File: src/rtl/cmd_response_encoder_pkg.sv
// rtl/cmd_response_encoder_pkg.sv - shared command codes, tag table and encoder state encoding
package cmd_response_encoder_pkg;

  localparam int MAX_BYTES_DEFAULT = 5;
  localparam int TAG_LEN           = 10;

  typedef enum logic [2:0] {
    CMD_PB_I_WRITE = 3'd0,
    CMD_PB_I_READ  = 3'd1,
    CMD_PB_ADC4_16 = 3'd2,
    CMD_PB_ADC4_08 = 3'd3,
    CMD_TEST       = 3'd4,
    CMD_FAIL       = 3'd5,
    CMD_UNKNOWN_6  = 3'd6,
    CMD_UNKNOWN_7  = 3'd7
  } cmd_code_e;

  localparam logic [2:0] S_IDLE   = 3'd0;
  localparam logic [2:0] S_TAG    = 3'd1;
  localparam logic [2:0] S_COMMA  = 3'd2;
  localparam logic [2:0] S_HEX_HI = 3'd3;
  localparam logic [2:0] S_HEX_LO = 3'd4;
  localparam logic [2:0] S_CR     = 3'd5;
  localparam logic [2:0] S_LF     = 3'd6;
  localparam logic [2:0] S_DONE   = 3'd7;

  function automatic logic [8*TAG_LEN-1:0] tag_string(input logic [2:0] code);
    case (cmd_code_e'(code))
      CMD_PB_I_WRITE: tag_string = "pb_i_write";
      CMD_PB_I_READ:  tag_string = "pb_i__read";
      CMD_PB_ADC4_16: tag_string = "pb_adc4_16";
      CMD_PB_ADC4_08: tag_string = "pb_adc4_08";
      CMD_TEST:       tag_string = "test______";
      CMD_FAIL:       tag_string = "fail______";
      default:        tag_string = "unknown___";
    endcase
  endfunction

  // Character 0 of the tag sits in the most significant byte of the string literal.
  function automatic logic [7:0] tag_char(input logic [2:0] code, input logic [3:0] idx);
    logic [8*TAG_LEN-1:0] s;
    s = tag_string(code) << {idx, 3'b000};
    tag_char = s[8*TAG_LEN-1 -: 8];
  endfunction

endpackage

File: src/rtl/cmd_response_encoder_if.sv
// rtl/cmd_response_encoder_if.sv - request and TX FIFO signals of the response encoder
interface cmd_response_encoder_if
  import cmd_response_encoder_pkg::*;
#(
  parameter int MAX_BYTES = MAX_BYTES_DEFAULT
) ();

  logic                   start;
  logic [2:0]             cmd_code;
  logic [2:0]             byte_count;
  logic [8*MAX_BYTES-1:0] payload;
  logic                   tx_fifo_full;
  logic [7:0]             tx_fifo_data_in;
  logic                   tx_fifo_write_en;
  logic                   busy;
  logic                   done;

  modport master (
    output start, cmd_code, byte_count, payload, tx_fifo_full,
    input  tx_fifo_data_in, tx_fifo_write_en, busy, done
  );

  modport slave (
    input  start, cmd_code, byte_count, payload, tx_fifo_full,
    output tx_fifo_data_in, tx_fifo_write_en, busy, done
  );

endinterface

File: src/rtl/cmd_response_encoder_nibble_to_ascii.sv
// rtl/cmd_response_encoder_nibble_to_ascii.sv - 4-bit value to uppercase ASCII hex digit
module nibble_to_ascii (
  input  logic [3:0] nibble,
  output logic [7:0] ascii
);

  always_comb begin
    if (nibble < 4'd10) ascii = 8'h30 + {4'h0, nibble};
    else                ascii = 8'h37 + {4'h0, nibble};
  end

endmodule

File: src/rtl/cmd_response_encoder.sv
// rtl/cmd_response_encoder.sv - emits "<tag>,<hex payload>\r\n" sentences into a UART TX FIFO
module cmd_response_encoder
  import cmd_response_encoder_pkg::*;
#(
  parameter int MAX_BYTES = MAX_BYTES_DEFAULT
) (
  input  logic                   clock,
  input  logic                   reset_n,
  cmd_response_encoder_if.slave  bus
);

  localparam logic [2:0] MAX_N = 3'(MAX_BYTES);

  logic [2:0]             state;
  logic [3:0]             tag_idx;
  logic [2:0]             byte_idx;
  logic [2:0]             nbytes;
  logic [2:0]             cmd_r;
  logic [8*MAX_BYTES-1:0] payload_r;
  logic [7:0]             data_q;
  logic [2:0]             clamped;
  logic [7:0]             cur_byte;
  logic [3:0]             nibble;
  logic [7:0]             hex_char;
  logic [7:0]             char_now;
  logic                   emitting;
  logic                   write_en;

  always_comb begin
    clamped = (bus.byte_count > MAX_N) ? MAX_N : bus.byte_count;
    cur_byte = 8'h00;
    for (int i = 0; i < MAX_BYTES; i++) begin
      if (byte_idx == 3'(i)) cur_byte = payload_r[8*(MAX_BYTES-1-i) +: 8];
    end
    nibble = (state == S_HEX_HI) ? cur_byte[7:4] : cur_byte[3:0];
  end

  nibble_to_ascii u_hex (
    .nibble (nibble),
    .ascii  (hex_char)
  );

  always_comb begin
    case (state)
      S_TAG:              char_now = tag_char(cmd_r, tag_idx);
      S_COMMA:            char_now = 8'h2C;
      S_HEX_HI, S_HEX_LO: char_now = hex_char;
      S_CR:               char_now = 8'h0D;
      S_LF:               char_now = 8'h0A;
      default:            char_now = data_q;
    endcase
  end

  // Gating with reset_n keeps a reset edge from also committing a character.
  assign emitting             = (state != S_IDLE) && (state != S_DONE);
  assign write_en             = reset_n && emitting && !bus.tx_fifo_full;
  assign bus.tx_fifo_write_en = write_en;
  assign bus.tx_fifo_data_in  = write_en ? char_now : data_q;
  assign bus.busy             = emitting;
  assign bus.done             = (state == S_DONE);

  always_ff @(posedge clock) begin
    if (!reset_n) begin
      state     <= S_IDLE;
      tag_idx   <= 4'd0;
      byte_idx  <= 3'd0;
      nbytes    <= 3'd0;
      cmd_r     <= 3'd0;
      payload_r <= '0;
      data_q    <= 8'h00;
    end else begin
      if (write_en) data_q <= char_now;
      case (state)
        S_IDLE: begin
          if (bus.start) begin
            state     <= S_TAG;
            tag_idx   <= 4'd0;
            byte_idx  <= 3'd0;
            nbytes    <= clamped;
            cmd_r     <= bus.cmd_code;
            payload_r <= bus.payload;
          end
        end
        S_TAG: begin
          if (write_en) begin
            if (tag_idx == 4'(TAG_LEN - 1)) begin
              state   <= S_COMMA;
              tag_idx <= 4'd0;
            end else begin
              tag_idx <= tag_idx + 4'd1;
            end
          end
        end
        S_COMMA: begin
          if (write_en) begin
            state    <= (nbytes != 3'd0) ? S_HEX_HI : S_CR;
            byte_idx <= 3'd0;
          end
        end
        S_HEX_HI: begin
          if (write_en) state <= S_HEX_LO;
        end
        S_HEX_LO: begin
          if (write_en) begin
            if (byte_idx == nbytes - 3'd1) begin
              state    <= S_CR;
              byte_idx <= 3'd0;
            end else begin
              state    <= S_HEX_HI;
              byte_idx <= byte_idx + 3'd1;
            end
          end
        end
        S_CR: begin
          if (write_en) state <= S_LF;
        end
        S_LF: begin
          if (write_en) state <= S_DONE;
        end
        default: state <= S_IDLE;
      endcase
    end
  end

endmodule
File: src/flat_wrapper.sv
// flat-port wrapper written by rule: the top's interface ports become plain ports
module cmd_response_encoder_flat import cmd_response_encoder_pkg::*;
#(
  parameter int MAX_BYTES = MAX_BYTES_DEFAULT
)
  (clock, reset_n, bus_start, bus_cmd_code, bus_byte_count, bus_payload, bus_tx_fifo_full, bus_tx_fifo_data_in, bus_tx_fifo_write_en, bus_busy, bus_done);
  cmd_response_encoder_if #(.MAX_BYTES(MAX_BYTES)) bus_i ();
  input  logic clock;
  input  logic reset_n;
  input wire logic [$bits(bus_i.start)-1:0] bus_start;
  input wire logic [$bits(bus_i.cmd_code)-1:0] bus_cmd_code;
  input wire logic [$bits(bus_i.byte_count)-1:0] bus_byte_count;
  input wire logic [$bits(bus_i.payload)-1:0] bus_payload;
  input wire logic [$bits(bus_i.tx_fifo_full)-1:0] bus_tx_fifo_full;
  output wire logic [$bits(bus_i.tx_fifo_data_in)-1:0] bus_tx_fifo_data_in;
  output wire logic [$bits(bus_i.tx_fifo_write_en)-1:0] bus_tx_fifo_write_en;
  output wire logic [$bits(bus_i.busy)-1:0] bus_busy;
  output wire logic [$bits(bus_i.done)-1:0] bus_done;
  assign bus_i.start = bus_start;
  assign bus_i.cmd_code = bus_cmd_code;
  assign bus_i.byte_count = bus_byte_count;
  assign bus_i.payload = bus_payload;
  assign bus_i.tx_fifo_full = bus_tx_fifo_full;
  assign bus_tx_fifo_data_in = bus_i.tx_fifo_data_in;
  assign bus_tx_fifo_write_en = bus_i.tx_fifo_write_en;
  assign bus_busy = bus_i.busy;
  assign bus_done = bus_i.done;
  cmd_response_encoder #(.MAX_BYTES(MAX_BYTES)) u_core (.clock(clock), .reset_n(reset_n), .bus(bus_i));
endmodule
File: config.mk
export PLATFORM = asap7
export DESIGN_NAME = cmd_response_encoder_flat
export DESIGN_NICKNAME = d
export VERILOG_FILES = /design/src/rtl/cmd_response_encoder_pkg.sv /design/src/rtl/cmd_response_encoder_if.sv /design/src/rtl/cmd_response_encoder_nibble_to_ascii.sv /design/src/rtl/cmd_response_encoder.sv /design/src/flat_wrapper.sv
export SDC_FILE = /design/constraint.sdc
export NUM_CORES = 1
export LEC_CHECK = 0
export ABC_AREA = 1
export BUFFER_PORTS_ARGS = -buffer_cell BUFx2_ASAP7_75t_R
export CORE_ASPECT_RATIO = 0.75
export CORE_MARGIN = 1.2
export CORE_UTILIZATION = 51
export CORNER = BC
export DETAILED_ROUTE_END_ITERATION = 6
export PLACE_DENSITY_LB_ADDON = 0.25
export REMOVE_ABC_BUFFERS = 1
export SLEW_MARGIN = 20
export SYNTH_ARGS = -nofsm -noshare
export SYNTH_HDL_FRONTEND = slang
export SYNTH_SLANG_ARGS = --single-unit
export TNS_END_PERCENT = 20
File: constraint.sdc
# times in ps, capacitances in fF
create_clock -name clock -period 650 [get_ports clock]
set_input_delay 130 -clock clock [delete_from_list [all_inputs] [get_ports clock]]
set_output_delay 130 -clock clock [all_outputs]
set_load 0.5 [all_outputs]
==> results by group, run 1 <==
Power
  – P_leak: about 42 nW
  – Comb pwr share: ~48%
  – Cell Int Power: about 0.43 mW
  – Switching power of the nets: 0.3095 mW
  – Switching Fraction: 41.69%
  – Reg power frac: 36.2%
  – Pwr/cell area: 10,780 nW/um2
  – Clock power frac: 16.1%
  – Max IR drop VDD: approximately 2600 uV

STA
  – Max Freq: 1993 MHz
  – Final setup vio count: 0
  – Tightest Pin Transition: 161.6 ps
  – Max-slew headroom: about half
  – Total negative setup slack: 0 ps
  – Unrepaired setup endpoints after global routing: false
  – Slew Limit Fails: 0
  – Final hold vios: 0
  – Crit share post-route: about 77%
  – Post-layout min period: ~500 ps
  – Skew final: about 2.3 ps

Synthesis
  – Synth Instances: approximately 520
  – Synth async-reset ratio: 0%
  – Warnings from Yosys: 1
  – Netlist Area Pre-Place: ~64 um2
  – #FFs+latches synth: 64
  – Synth Flop Type: DFFHQNx1
  – Synth cell types: 34
  – Most common library cells after synthesis: 64 x DFFHQNx1, 64 x NAND2x1, 58 x NOR2x1
  – Synth area leader: DFFHQNx1
  – Syn avg cell area: roughly 0.12 um2
  – Post-synth top area share: between 20 and 30%
  – Post-synthesis sequential area ratio: slightly below 30%
  – Top cells by area, synth: DFFHQNx1 29%, NAND2x1 8.8%, NOR2x1 8.0%, OA21x2 7.2%, OA211x2 6.2%

Placement
  – RePlAce Congestion: roughly 0.58
  – Placed cell count: 621
  – IO buf count: 60
  – Post-DP HPWL: 939.5 um

GRT
  – First-pass GRT wire length: roughly 2.0 mm
  – Largest net degree at the start of global routing: roughly 60
  – Total track usage: 8.301%
  – Number of global-route vias before repair: 4,231
  – Grt total ovfl: 0

Clock tree
  – Post-cts hold buffer count: 0
  – CTS root buf: BUFx4
  – Htree depth: 3
  – TritonCTS Buffers: 9
  – CTS max path bufs: 2
  – Sink Count: 64
  – Setup Buffers After CTS: 0
  – Worst-Skew Late Latency: ~46 ps
  – CTS resizes: 0
  – Clock Pin Slew Worst Setup and Hold Paths: between 15 and 20 ps
  – CTS tree: done

Floorplanning
  – Die width: between 15 and 20 um
  – Row Count: 35
  – Die H: approximately 12 um
  – Io pins: 61
  – Starting Density: 52.56%
  – Die area: 184.5 um2
  – CORE AREA: 120.9 um2

Route
  – DR WL/cell: ~1.9 um
  – Residual DRC: 0
  – Pre-antenna DRT Iters: 3
  – 1st-iter DRT viols: between 90 and 100
  – Via count: 4,500
  – Average vias per placed instance: 7.064
  – Antenna viol nets, final: 0
  – Drt total wl: 1.213 mm

Status
  – Status: finished clean

Cells and area
  – Fill count: around 640
  – Final net count: 612
  – Synthesis-to-layout area growth: 8.325%
  – Final Util: between 50% and 60%
  – Number of diodes: 0
  – Layout cell share with drive strength beyond 1: between 30% and 40%
  – Layout Cells excl Fill: approximately 640

Critical path
  – R2R setup slack: around 330 ps
  – Crit end category: output pin
  – Worst reg2reg startpoint: u_core.byte_idx[0]
  – Most frequent CP cell: NAND3x1
  – Critical path peak fanout: 16
  – Worst path arrival time: roughly 370 ps
  – Critical path, cell by cell: NAND2x2 > NOR2x1 > AOI21x1 > NAND3x1 > NAND2x1 > INVx2 > NAND3x1 > AND2x2 > OAI21x1 > INVx1 > BUFx2
  – WS Path Type: flip-flop to output pin
  – Critical path required time: roughly 520 ps
  – Critical path's slowest cell: DFFHQNx1
  – End of the worst register-to-register path: u_core.data_q[2]
  – R2r worst-path depth: 10
  – Slowest stage delay, CP: a little under 100 ps
  – Startpoint types: flip-flop

Worst hold path
  – Hold path cells: 1
  – HP Start: u_core.data_q[6]
  – Hold EP: u_core.data_q[6]
  – Hold WC Path Type: flip-flop to flip-flop

Run
  – Max Cap Violations: 0
## state kept, by name, summed over array words and instances (netlist names)
signal,cells
u_core.tag_idx,4
u_core.payload_r,40
u_core.data_q,8
u_core.cmd_r,3
u_core.byte_idx,3
u_core.state,3
u_core.nbytes,3
## critical path: cells and delay by family, from the launching register on
kind / cells / cell delay [ps]
simple gates: 6 / 159
flops: 1 / 96
buf+inv: 3 / 35
compound gates: 2 / 25
## cells by family after synthesis
group                  count (synthesis)  share of synthesized area, %
flip-flops                            64                         29.36
XOR/XNOR                               3                        0.7569
AND/OR/NAND/NOR                      214                         34.91
buffers and inverters                 90                         9.220
AO/OA/AOI/OAI                        150                         25.76
## layer usage
metal  vias to the layer above  routed length [um]  track usage (%)  part of all wire [%]
M6                           0                   0                0                     0
M3                         218                 538            15.18                    44
M5                           0                  40            2.057                   3.3
M7                           -                   0                0                     0
M2                        2426                 519            20.47                    43
M4                          41                 115            2.949                   9.5
M1                        1815                   -                -                     -
## cell type report
type / instances / area, um2 / area share [%]
timing repair buffer: 62 / 4.549 / 6.606
tap: 70 / 2.041 / 2.964
clock buffer: 12 / 1.545 / 2.244
multi-input combinational: 367 / 39.10 / 56.79
clock inverter: 4 / 0.2916 / 0.4235
inverter: 58 / 2.668 / 3.875
sequential: 64 / 18.66 / 27.10
## worst max path at each step
stage                             startpoint                     end  depth (start not counted)
final                     u_core.byte_idx[0]  bus_tx_fifo_data_in[2]                         11
after global routing      u_core.byte_idx[0]  bus_tx_fifo_data_in[1]                         12
after CTS                 u_core.byte_idx[0]  bus_tx_fifo_data_in[2]                         11
after detailed placement  u_core.byte_idx[0]  bus_tx_fifo_data_in[2]                         11
after global placement    u_core.byte_idx[0]  bus_tx_fifo_data_in[2]                         11
after floorplan                    bus_start       u_core.tag_idx[2]                          8
## stage by stage
stage	setup WS, ps	total power [mW]	hold slack, ps	area [um2]
2_1_floorplan	185.7	0.5869	40.93	60.38
3_3_place_gp	213.3	0.6234	42.13	67.02
3_5_place_dp	204.8	0.6272	42.80	67.02
4_1_cts	152.5	0.7437	43.50	68.86
5_1_grt	135.8	0.7680	45.82	68.86
6_report	148.3	0.7424	42.80	68.86
## cells in the final DEF, fill, tap and decap left out, types with 2 or more instances in the layout
cell type	n
OAI21x1	15
DFFHQNx1	64
INVx2	4
AND2x4	2
OR4x1	4
AND2x2	21
AND3x1	15
XOR2x2	2
NOR2x2	7
OA21x2	45
INVx3	5
AND4x1	2
OA211x2	34
NAND2x1	63
NOR2x1	58
BUFx4	9
AOI21x1	23
AOI22x1	2
NAND2x2	6
AO21x1	26
AOI211x1	2
BUFx3	2
INVx1	52
NAND3x1	11
NOR3x1	24
BUFx2	61
## power by group through the flow
| stage | clock network [mW] | registers (mW) | logic, mW |
|---|---|---|---|
| 2_1_floorplan | 0 | 0.267 | 0.319 |
| 3_3_place_gp | 0 | 0.274 | 0.350 |
| 3_5_place_dp | 0 | 0.274 | 0.353 |
| 4_1_cts | 0.121 | 0.269 | 0.354 |
| 5_1_grt | 0.125 | 0.271 | 0.372 |
| 6_report | 0.119 | 0.269 | 0.354 |
Power figures use the tool's default switching activity.
==> inputs of run 2 (changes only) <==
clock period = 493 ps   (was 650 ps; I/O delays follow)
==> results by group, run 2 (same netlist as run 1, synthesis figures left out) <==
Status
  – Status: finished clean

Route
  – 1st-iter DRT viols: 58 (-41%)
  – M4 WL: 118 um (+2.6%)
  – Antenna viol nets, final: 0 (unchanged)
  – DR WL/cell: 1.940 um (+1.9%)
  – Drt total wl: 1.236 mm (+1.9%)
  – Pre-antenna DRT Iters: 4 (+1)
  – Residual DRC: 0 (unchanged)
  – Average vias per placed instance: 7.108 (+0.62%)
  – M3 wire length: 537 um (-0.19%)
  – Wl on M2: 530 um (+2.1%)
  – Via count: 4,528 (+0.62%)
  – Top sig layer: M5

Critical path
  – WS Path Type: flip-flop to output pin
  – R2r worst-path depth: 10 (unchanged)
  – Startpoint types: flip-flop
  – Worst path arrival time: 318 ps (-54 ps)
  – End of the worst register-to-register path: u_core.tag_idx[3]
  – Worst reg2reg startpoint: u_core.state[0]
  – Critical path's slowest cell: DFFHQNx1
  – Critical path, cell by cell: NAND2x2 > NOR2x1 > AOI21x1 > NAND3x1 > NAND2x1 > INVx2 > NAND2x1 > AOI21x1 > NAND2x1 > OAI21x1 > INVx1 > BUFx2
  – R2R setup slack: 202 ps (-124 ps)
  – Slowest stage delay, CP: 69 ps (-27 ps)
  – Critical path peak fanout: 13 (-3)
  – Crit-path leading delay family: simple AND/OR/NAND/NOR gates
  – Worst path buffer plus inverter count: 3 (unchanged)
  – Critical path required time: 394 ps (-126 ps)
  – Crit end category: output pin
  – Most frequent CP cell: NAND2x1

STA
  – Tightest Pin Transition: 141.0 ps (-20.57 ps)
  – Total negative setup slack: 0 ps (unchanged)
  – Skew final: 3.114 ps (+0.7818 ps)
  – Final hold vios: 0 (unchanged)
  – Slew Limit Fails: 0 (unchanged)
  – Final setup vio count: 0 (unchanged)
  – Post-layout min period: 416.5 ps
  – Unrepaired setup endpoints after global routing: false
  – Crit share post-route: 84.48%
  – Max Freq: around 2400 MHz
  – WHS: 43.16 ps (+0.3568 ps)
  – Max-slew headroom: 55.94% (+6.4 points)

Power
  – P_leak: 42.60 nW (+0.91%)
  – Pwr/cell area: 14,350 nW/um2 (+33%)
  – Max IR drop VDD: 4139 uV (+59%)

GRT
  – Grt total ovfl: 0 (unchanged)
  – Number of global-route vias before repair: 4,225 (-0.14%)
  – Largest net degree at the start of global routing: 59 (-3.3%)
  – First-pass GRT wire length: 1.993 mm (-0.94%)
  – Total track usage: 8.303% (about the same)

Clock tree
  – Post-cts hold buffer count: 0 (unchanged)
  – CTS resizes: 0 (unchanged)
  – CTS max path bufs: 2 (unchanged)
  – Sink Count: 64 (unchanged)
  – Worst-Skew Late Latency: 47 ps (about the same)
  – CTS root buf: BUFx4
  – Htree depth: 3 (unchanged)
  – Setup Buffers After CTS: 0 (unchanged)
  – TritonCTS Buffers: 9 (unchanged)
  – Clock Pin Slew Worst Setup and Hold Paths: 17 ps (about the same)
  – CTS tree: done

Placement
  – RePlAce Congestion: 0.5793 (+0.75%)
  – Post-DP HPWL: 949.6 um (+1.1%)
  – Placed inst area: 67.20 um2 (+0.26%)
  – IO buf count: 60 (unchanged)

Cells and area
  – Top reg by flops: u_core.payload_r
  – Max reg flops: 40 (unchanged)
  – Commonest cells after routing, fill and taps aside: 64 x DFFHQNx1, 63 x NAND2x1, 60 x BUFx2
  – Biggest regs: u_core.payload_r: 40 flops, u_core.data_q: 8 flops, u_core.tag_idx: 4 flops
  – Post-route cell area: 69.09 um2 (+0.34%)
  – Synthesis-to-layout area growth: 8.692%
  – Number of diodes: 0 (unchanged)
  – Commonest non-fill, non-tap cell in the layout: DFFHQNx1
  – Final net count: 614 (+0.33%)
  – Final Util: 57.13% (+0.19 points)
  – Layout cell share with drive strength beyond 1: 35.80% (unchanged)

Run
  – Max Cap Violations: 0 (unchanged)

Worst hold path
  – Hold WC Path Type: flip-flop to flip-flop
  – HP Start: u_core.data_q[6]
  – Hold path cells: 1 (unchanged)
  – Hold EP: u_core.data_q[6]

Floorplanning
  – Die width: 15.29 um (unchanged)
  – Die area: 184.5 um2 (unchanged)
  – Row Count: 35 (unchanged)
  – CORE AREA: 120.9 um2 (unchanged)
  – Starting Density: 52.56% (unchanged)
  – Die H: 12.07 um (unchanged)
  – Io pins: 61 (unchanged)
run 2: report_power, final:
| group | internal, mW | switching (mW) |
|---|---|---|
| clock | 0.0947 | 0.0721 |
| combinational | 0.204 | 0.279 |
| sequential | 0.284 | 0.0571 |
| total | 0.583 | 0.408 |
run 2: through the flow:
stage	cells	worst slack, ps	power, mW
CTS	637	80.07	0.9912
global placement	623	135.5	0.8237
global route	637	64.40	1.023
floorplan	489	60.10	0.7737
detailed placement	623	131.7	0.8286
finish	637	76.52	0.9912
run 2: final cells by class:
type | instances | area [um2]
sequential | 64 | 18.66
timing repair buffer | 64 | 4.724
tap | 70 | 2.041
inverter | 58 | 2.668
clock inverter | 1 | 0.07290
clock buffer | 13 | 1.823
multi-input combinational | 367 | 39.10
fill | 645 | 51.85
run 2: how the worst max path moves through the flow:
stage | start | to | cells past startpoint
after detailed placement | u_core.byte_idx[0] | bus_tx_fifo_data_in[1] | 12
after floorplan | bus_start | u_core.tag_idx[2] | 8
after global placement | u_core.byte_idx[0] | bus_tx_fifo_data_in[2] | 11
after CTS | u_core.byte_idx[0] | bus_tx_fifo_data_in[1] | 12
final | u_core.byte_idx[0] | bus_tx_fifo_data_in[1] | 12
after global routing | u_core.byte_idx[0] | bus_tx_fifo_data_in[1] | 12
run 2: routing by layer:
| metal | global-route usage, % | up-vias |
|---|---|---|
| M1 | - | 1817 |
| M2 | 20.66 | 2427 |
| M3 | 14.22 | 239 |
| M4 | 3.144 | 45 |
| M5 | 2.985 | 0 |
| M6 | 0 | 0 |
| M7 | 0 | - |
==> inputs of run 3 (changes only) <==
clock period = 355 ps   (was 493 ps; I/O delays follow)
==> results by group, run 3 (same netlist as run 1, synthesis figures left out) <==
Status
  – Status: finished clean

Placement
  – RePlAce Congestion: 0.5660 (-2.3%)
  – Post-DP HPWL: 930 um (-2.1%)
  – Placed cell count: 625 (+0.32%)
  – IO buf count: 60 (unchanged)

Cells and area
  – Layout cell share with drive strength beyond 1: 40.07% (+4.3 points)
  – Final net count: 629 (+2.4%)
  – Commonest cells after routing, fill and taps aside: 62 x NAND2x1, 60 x BUFx2, 58 x DFFHQNx1
  – Number of diodes: 0 (unchanged)
  – Layout Cells excl Fill: 654 (+2.7%)
  – Biggest regs: u_core.payload_r: 40 flops, u_core.data_q: 8 flops, u_core.tag_idx: 4 flops
  – Fill count: 658 (+2.0%)
  – Commonest non-fill, non-tap cell in the layout: NAND2x1
  – Top reg by flops: u_core.payload_r
  – Synthesis-to-layout area growth: 13.39%
  – Max reg flops: 40 (unchanged)

Clock tree
  – Clock Pin Slew Worst Setup and Hold Paths: 19 ps (+2 ps)
  – TritonCTS Buffers: 9 (unchanged)
  – CTS max path bufs: 2 (unchanged)
  – CTS root buf: BUFx4
  – Htree depth: 3 (unchanged)
  – Sink Count: 64 (unchanged)
  – Worst-Skew Late Latency: 48 ps (about the same)
  – Post-cts hold buffer count: 0 (unchanged)
  – CTS tree: done

Critical path
  – Startpoint types: flip-flop
  – Worst path buffer plus inverter count: 4 (+1)
  – R2R setup slack: 105 ps (-97 ps)
  – Critical path required time: 284 ps (-110 ps)
  – Worst reg2reg startpoint: u_core.state[1]
  – R2r worst-path depth: 8 (-2)
  – Critical path peak fanout: 8 (-5)
  – Crit-path leading delay family: simple AND/OR/NAND/NOR gates
  – End of the worst register-to-register path: u_core.state[2]
  – Slowest stage delay, CP: 50 ps (-19 ps)
  – WS Path Type: flip-flop to output pin
  – Critical path, cell by cell: BUFx6f > NOR2x2 > NAND2x2 > NOR2x1 > NOR2x1 > NAND3x1 > NAND2x1 > INVx2 > NAND3x1 > AND2x2 > OAI21x1 > INVx1 > BUFx2
  – Critical path depth: 13 (+1)
  – Critical path's slowest cell: DFFHQNx2
  – CP Launch Point: u_core.byte_idx[0]
  – Crit end category: output pin
  – Crit path capture: bus_tx_fifo_data_in[2]
  – Worst path arrival time: 275 ps (-43 ps)

Route
  – Via count: 4,586 (+1.3%)
  – 1st-iter DRT viols: 73 (+26%)
  – Average vias per placed instance: 7.012 (-1.4%)
  – Pre-antenna DRT Iters: 4 (unchanged)
  – DR WL/cell: 1.885 um (-2.8%)
  – Antenna viol nets, final: 0 (unchanged)
  – Drt total wl: 1.233 mm (-0.24%)
  – Residual DRC: 0 (unchanged)

Floorplanning
  – Io pins: 61 (unchanged)
  – Die area: 184.5 um2 (unchanged)
  – Die H: 12.07 um (unchanged)
  – CORE AREA: 120.9 um2 (unchanged)
  – Starting Density: 52.56% (unchanged)
  – Row Count: 35 (unchanged)
  – Die width: 15.29 um (unchanged)

Power
  – Max IR drop VDD: 4601 uV (+11%)
  – P_leak: 46.33 nW (+8.8%)
  – Pwr/cell area: 20,510 nW/um2 (+43%)

GRT
  – Grt total ovfl: 0 (unchanged)
  – Number of global-route vias before repair: 4,170 (-1.3%)
  – Largest net degree at the start of global routing: 77 (+31%)
  – Total track usage: 8.201% (-0.10 points)
  – First-pass GRT wire length: 1.987 mm (-0.30%)

STA
  – Unrepaired setup endpoints after global routing: true
  – Final hold vios: 0 (unchanged)
  – Skew final: 3.152 ps (+0.03806 ps)
  – Slew Limit Fails: 0 (unchanged)
  – Final setup vio count: 0 (unchanged)
  – Post-layout min period: ~350 ps
  – WHS: 41.53 ps (-1.630 ps)
  – Tightest Pin Transition: 195.0 ps (+53.97 ps)
  – Crit share post-route: a little under 100%
  – Max Freq: roughly 2900 MHz
  – Max-slew headroom: 39.07% (-17 points)

Worst hold path
  – Hold path cells: 2 (+1)
  – Hold WC Path Type: input pin to flip-flop

Run
  – Max Cap Violations: 0 (unchanged)
run 3: cell count changes in the layout (fill, tap and decap cells not counted), moves of 2 or more:
cell,previous run,this run
NOR2x1,58,55
INVx5,0,2
BUFx3,4,11
BUFx6f,0,6
INVx2,4,7
DFFHQNx1,64,58
DFFHQNx2,0,6
NOR2x2,7,10
INVx1,52,49
run 3: worst min path at each step:
stage                           from                   end  slack [ps]
floorplan           u_core.data_q[6]      u_core.data_q[6]          41
global placement    u_core.data_q[6]      u_core.data_q[6]          42
detailed placement  u_core.data_q[6]      u_core.data_q[6]          42
CTS                  bus_payload[33]  u_core.payload_r[33]          41
global route         bus_payload[26]  u_core.payload_r[26]          38
finish               bus_payload[33]  u_core.payload_r[33]          42
run 3: timing repair:
| item | in CTS | in global routing |
|---|---|---|
| gates resized for setup | 5 | 13 |
| gates cloned | 0 | 0 |
| endpoints found under the hold margin | 0 | 0 |
| pin swaps | 1 | 6 |
| setup endpoints to repair | 7 | 7 |
| setup buffers | 4 | 9 |
run 3: layout make-up:
| class | count | area, um2 | area share, % |
|---|---|---|---|
| multi-input cells | 367 | 39.47 | 54.75 |
| inverters | 58 | 2.712 | 3.762 |
| clock buffers | 12 | 2.027 | 2.811 |
| well taps | 70 | 2.041 | 2.832 |
| flip-flops and latches | 64 | 18.75 | 26.01 |
| repair buffers | 79 | 6.444 | 8.940 |
| clock inverters | 4 | 0.6415 | 0.8900 |
run 3: power by group:
group	total (mW)	internal, mW	switching [mW]	leakage, nW
Sequential	0.469	0.396	0.0728	10.6
Combinational	0.725	0.320	0.405	33.5
Clock	0.285	0.164	0.121	2.18
Total	1.48	0.880	0.598	46.3
run 3: layer usage:
metal  wire (um)  global-route usage (%)  vias to the layer above
M6             0                       0                        0
M2           525                   21.60                     2419
M5            42                   2.234                        0
M3           527                   13.67                      280
M4           138                   2.949                       39
M7             0                       0                        -
M1             -                       -                     1848
run 3: stage by stage:
stage	worst slack, ps	area (um2)	power (mW)	util, %	TNS (ps)
final	9.284	72.08	1.478	59.60	0
after global routing	-1.058	72.08	1.524	59.60	-2.778
after CTS	0.6291	70.70	1.447	58.46	0
after detailed placement	29.37	67.55	1.155	55.85	0
after global placement	37.07	67.55	1.149	55.85	0
after floorplan	-67.17	60.38	1.075	-	-239.1
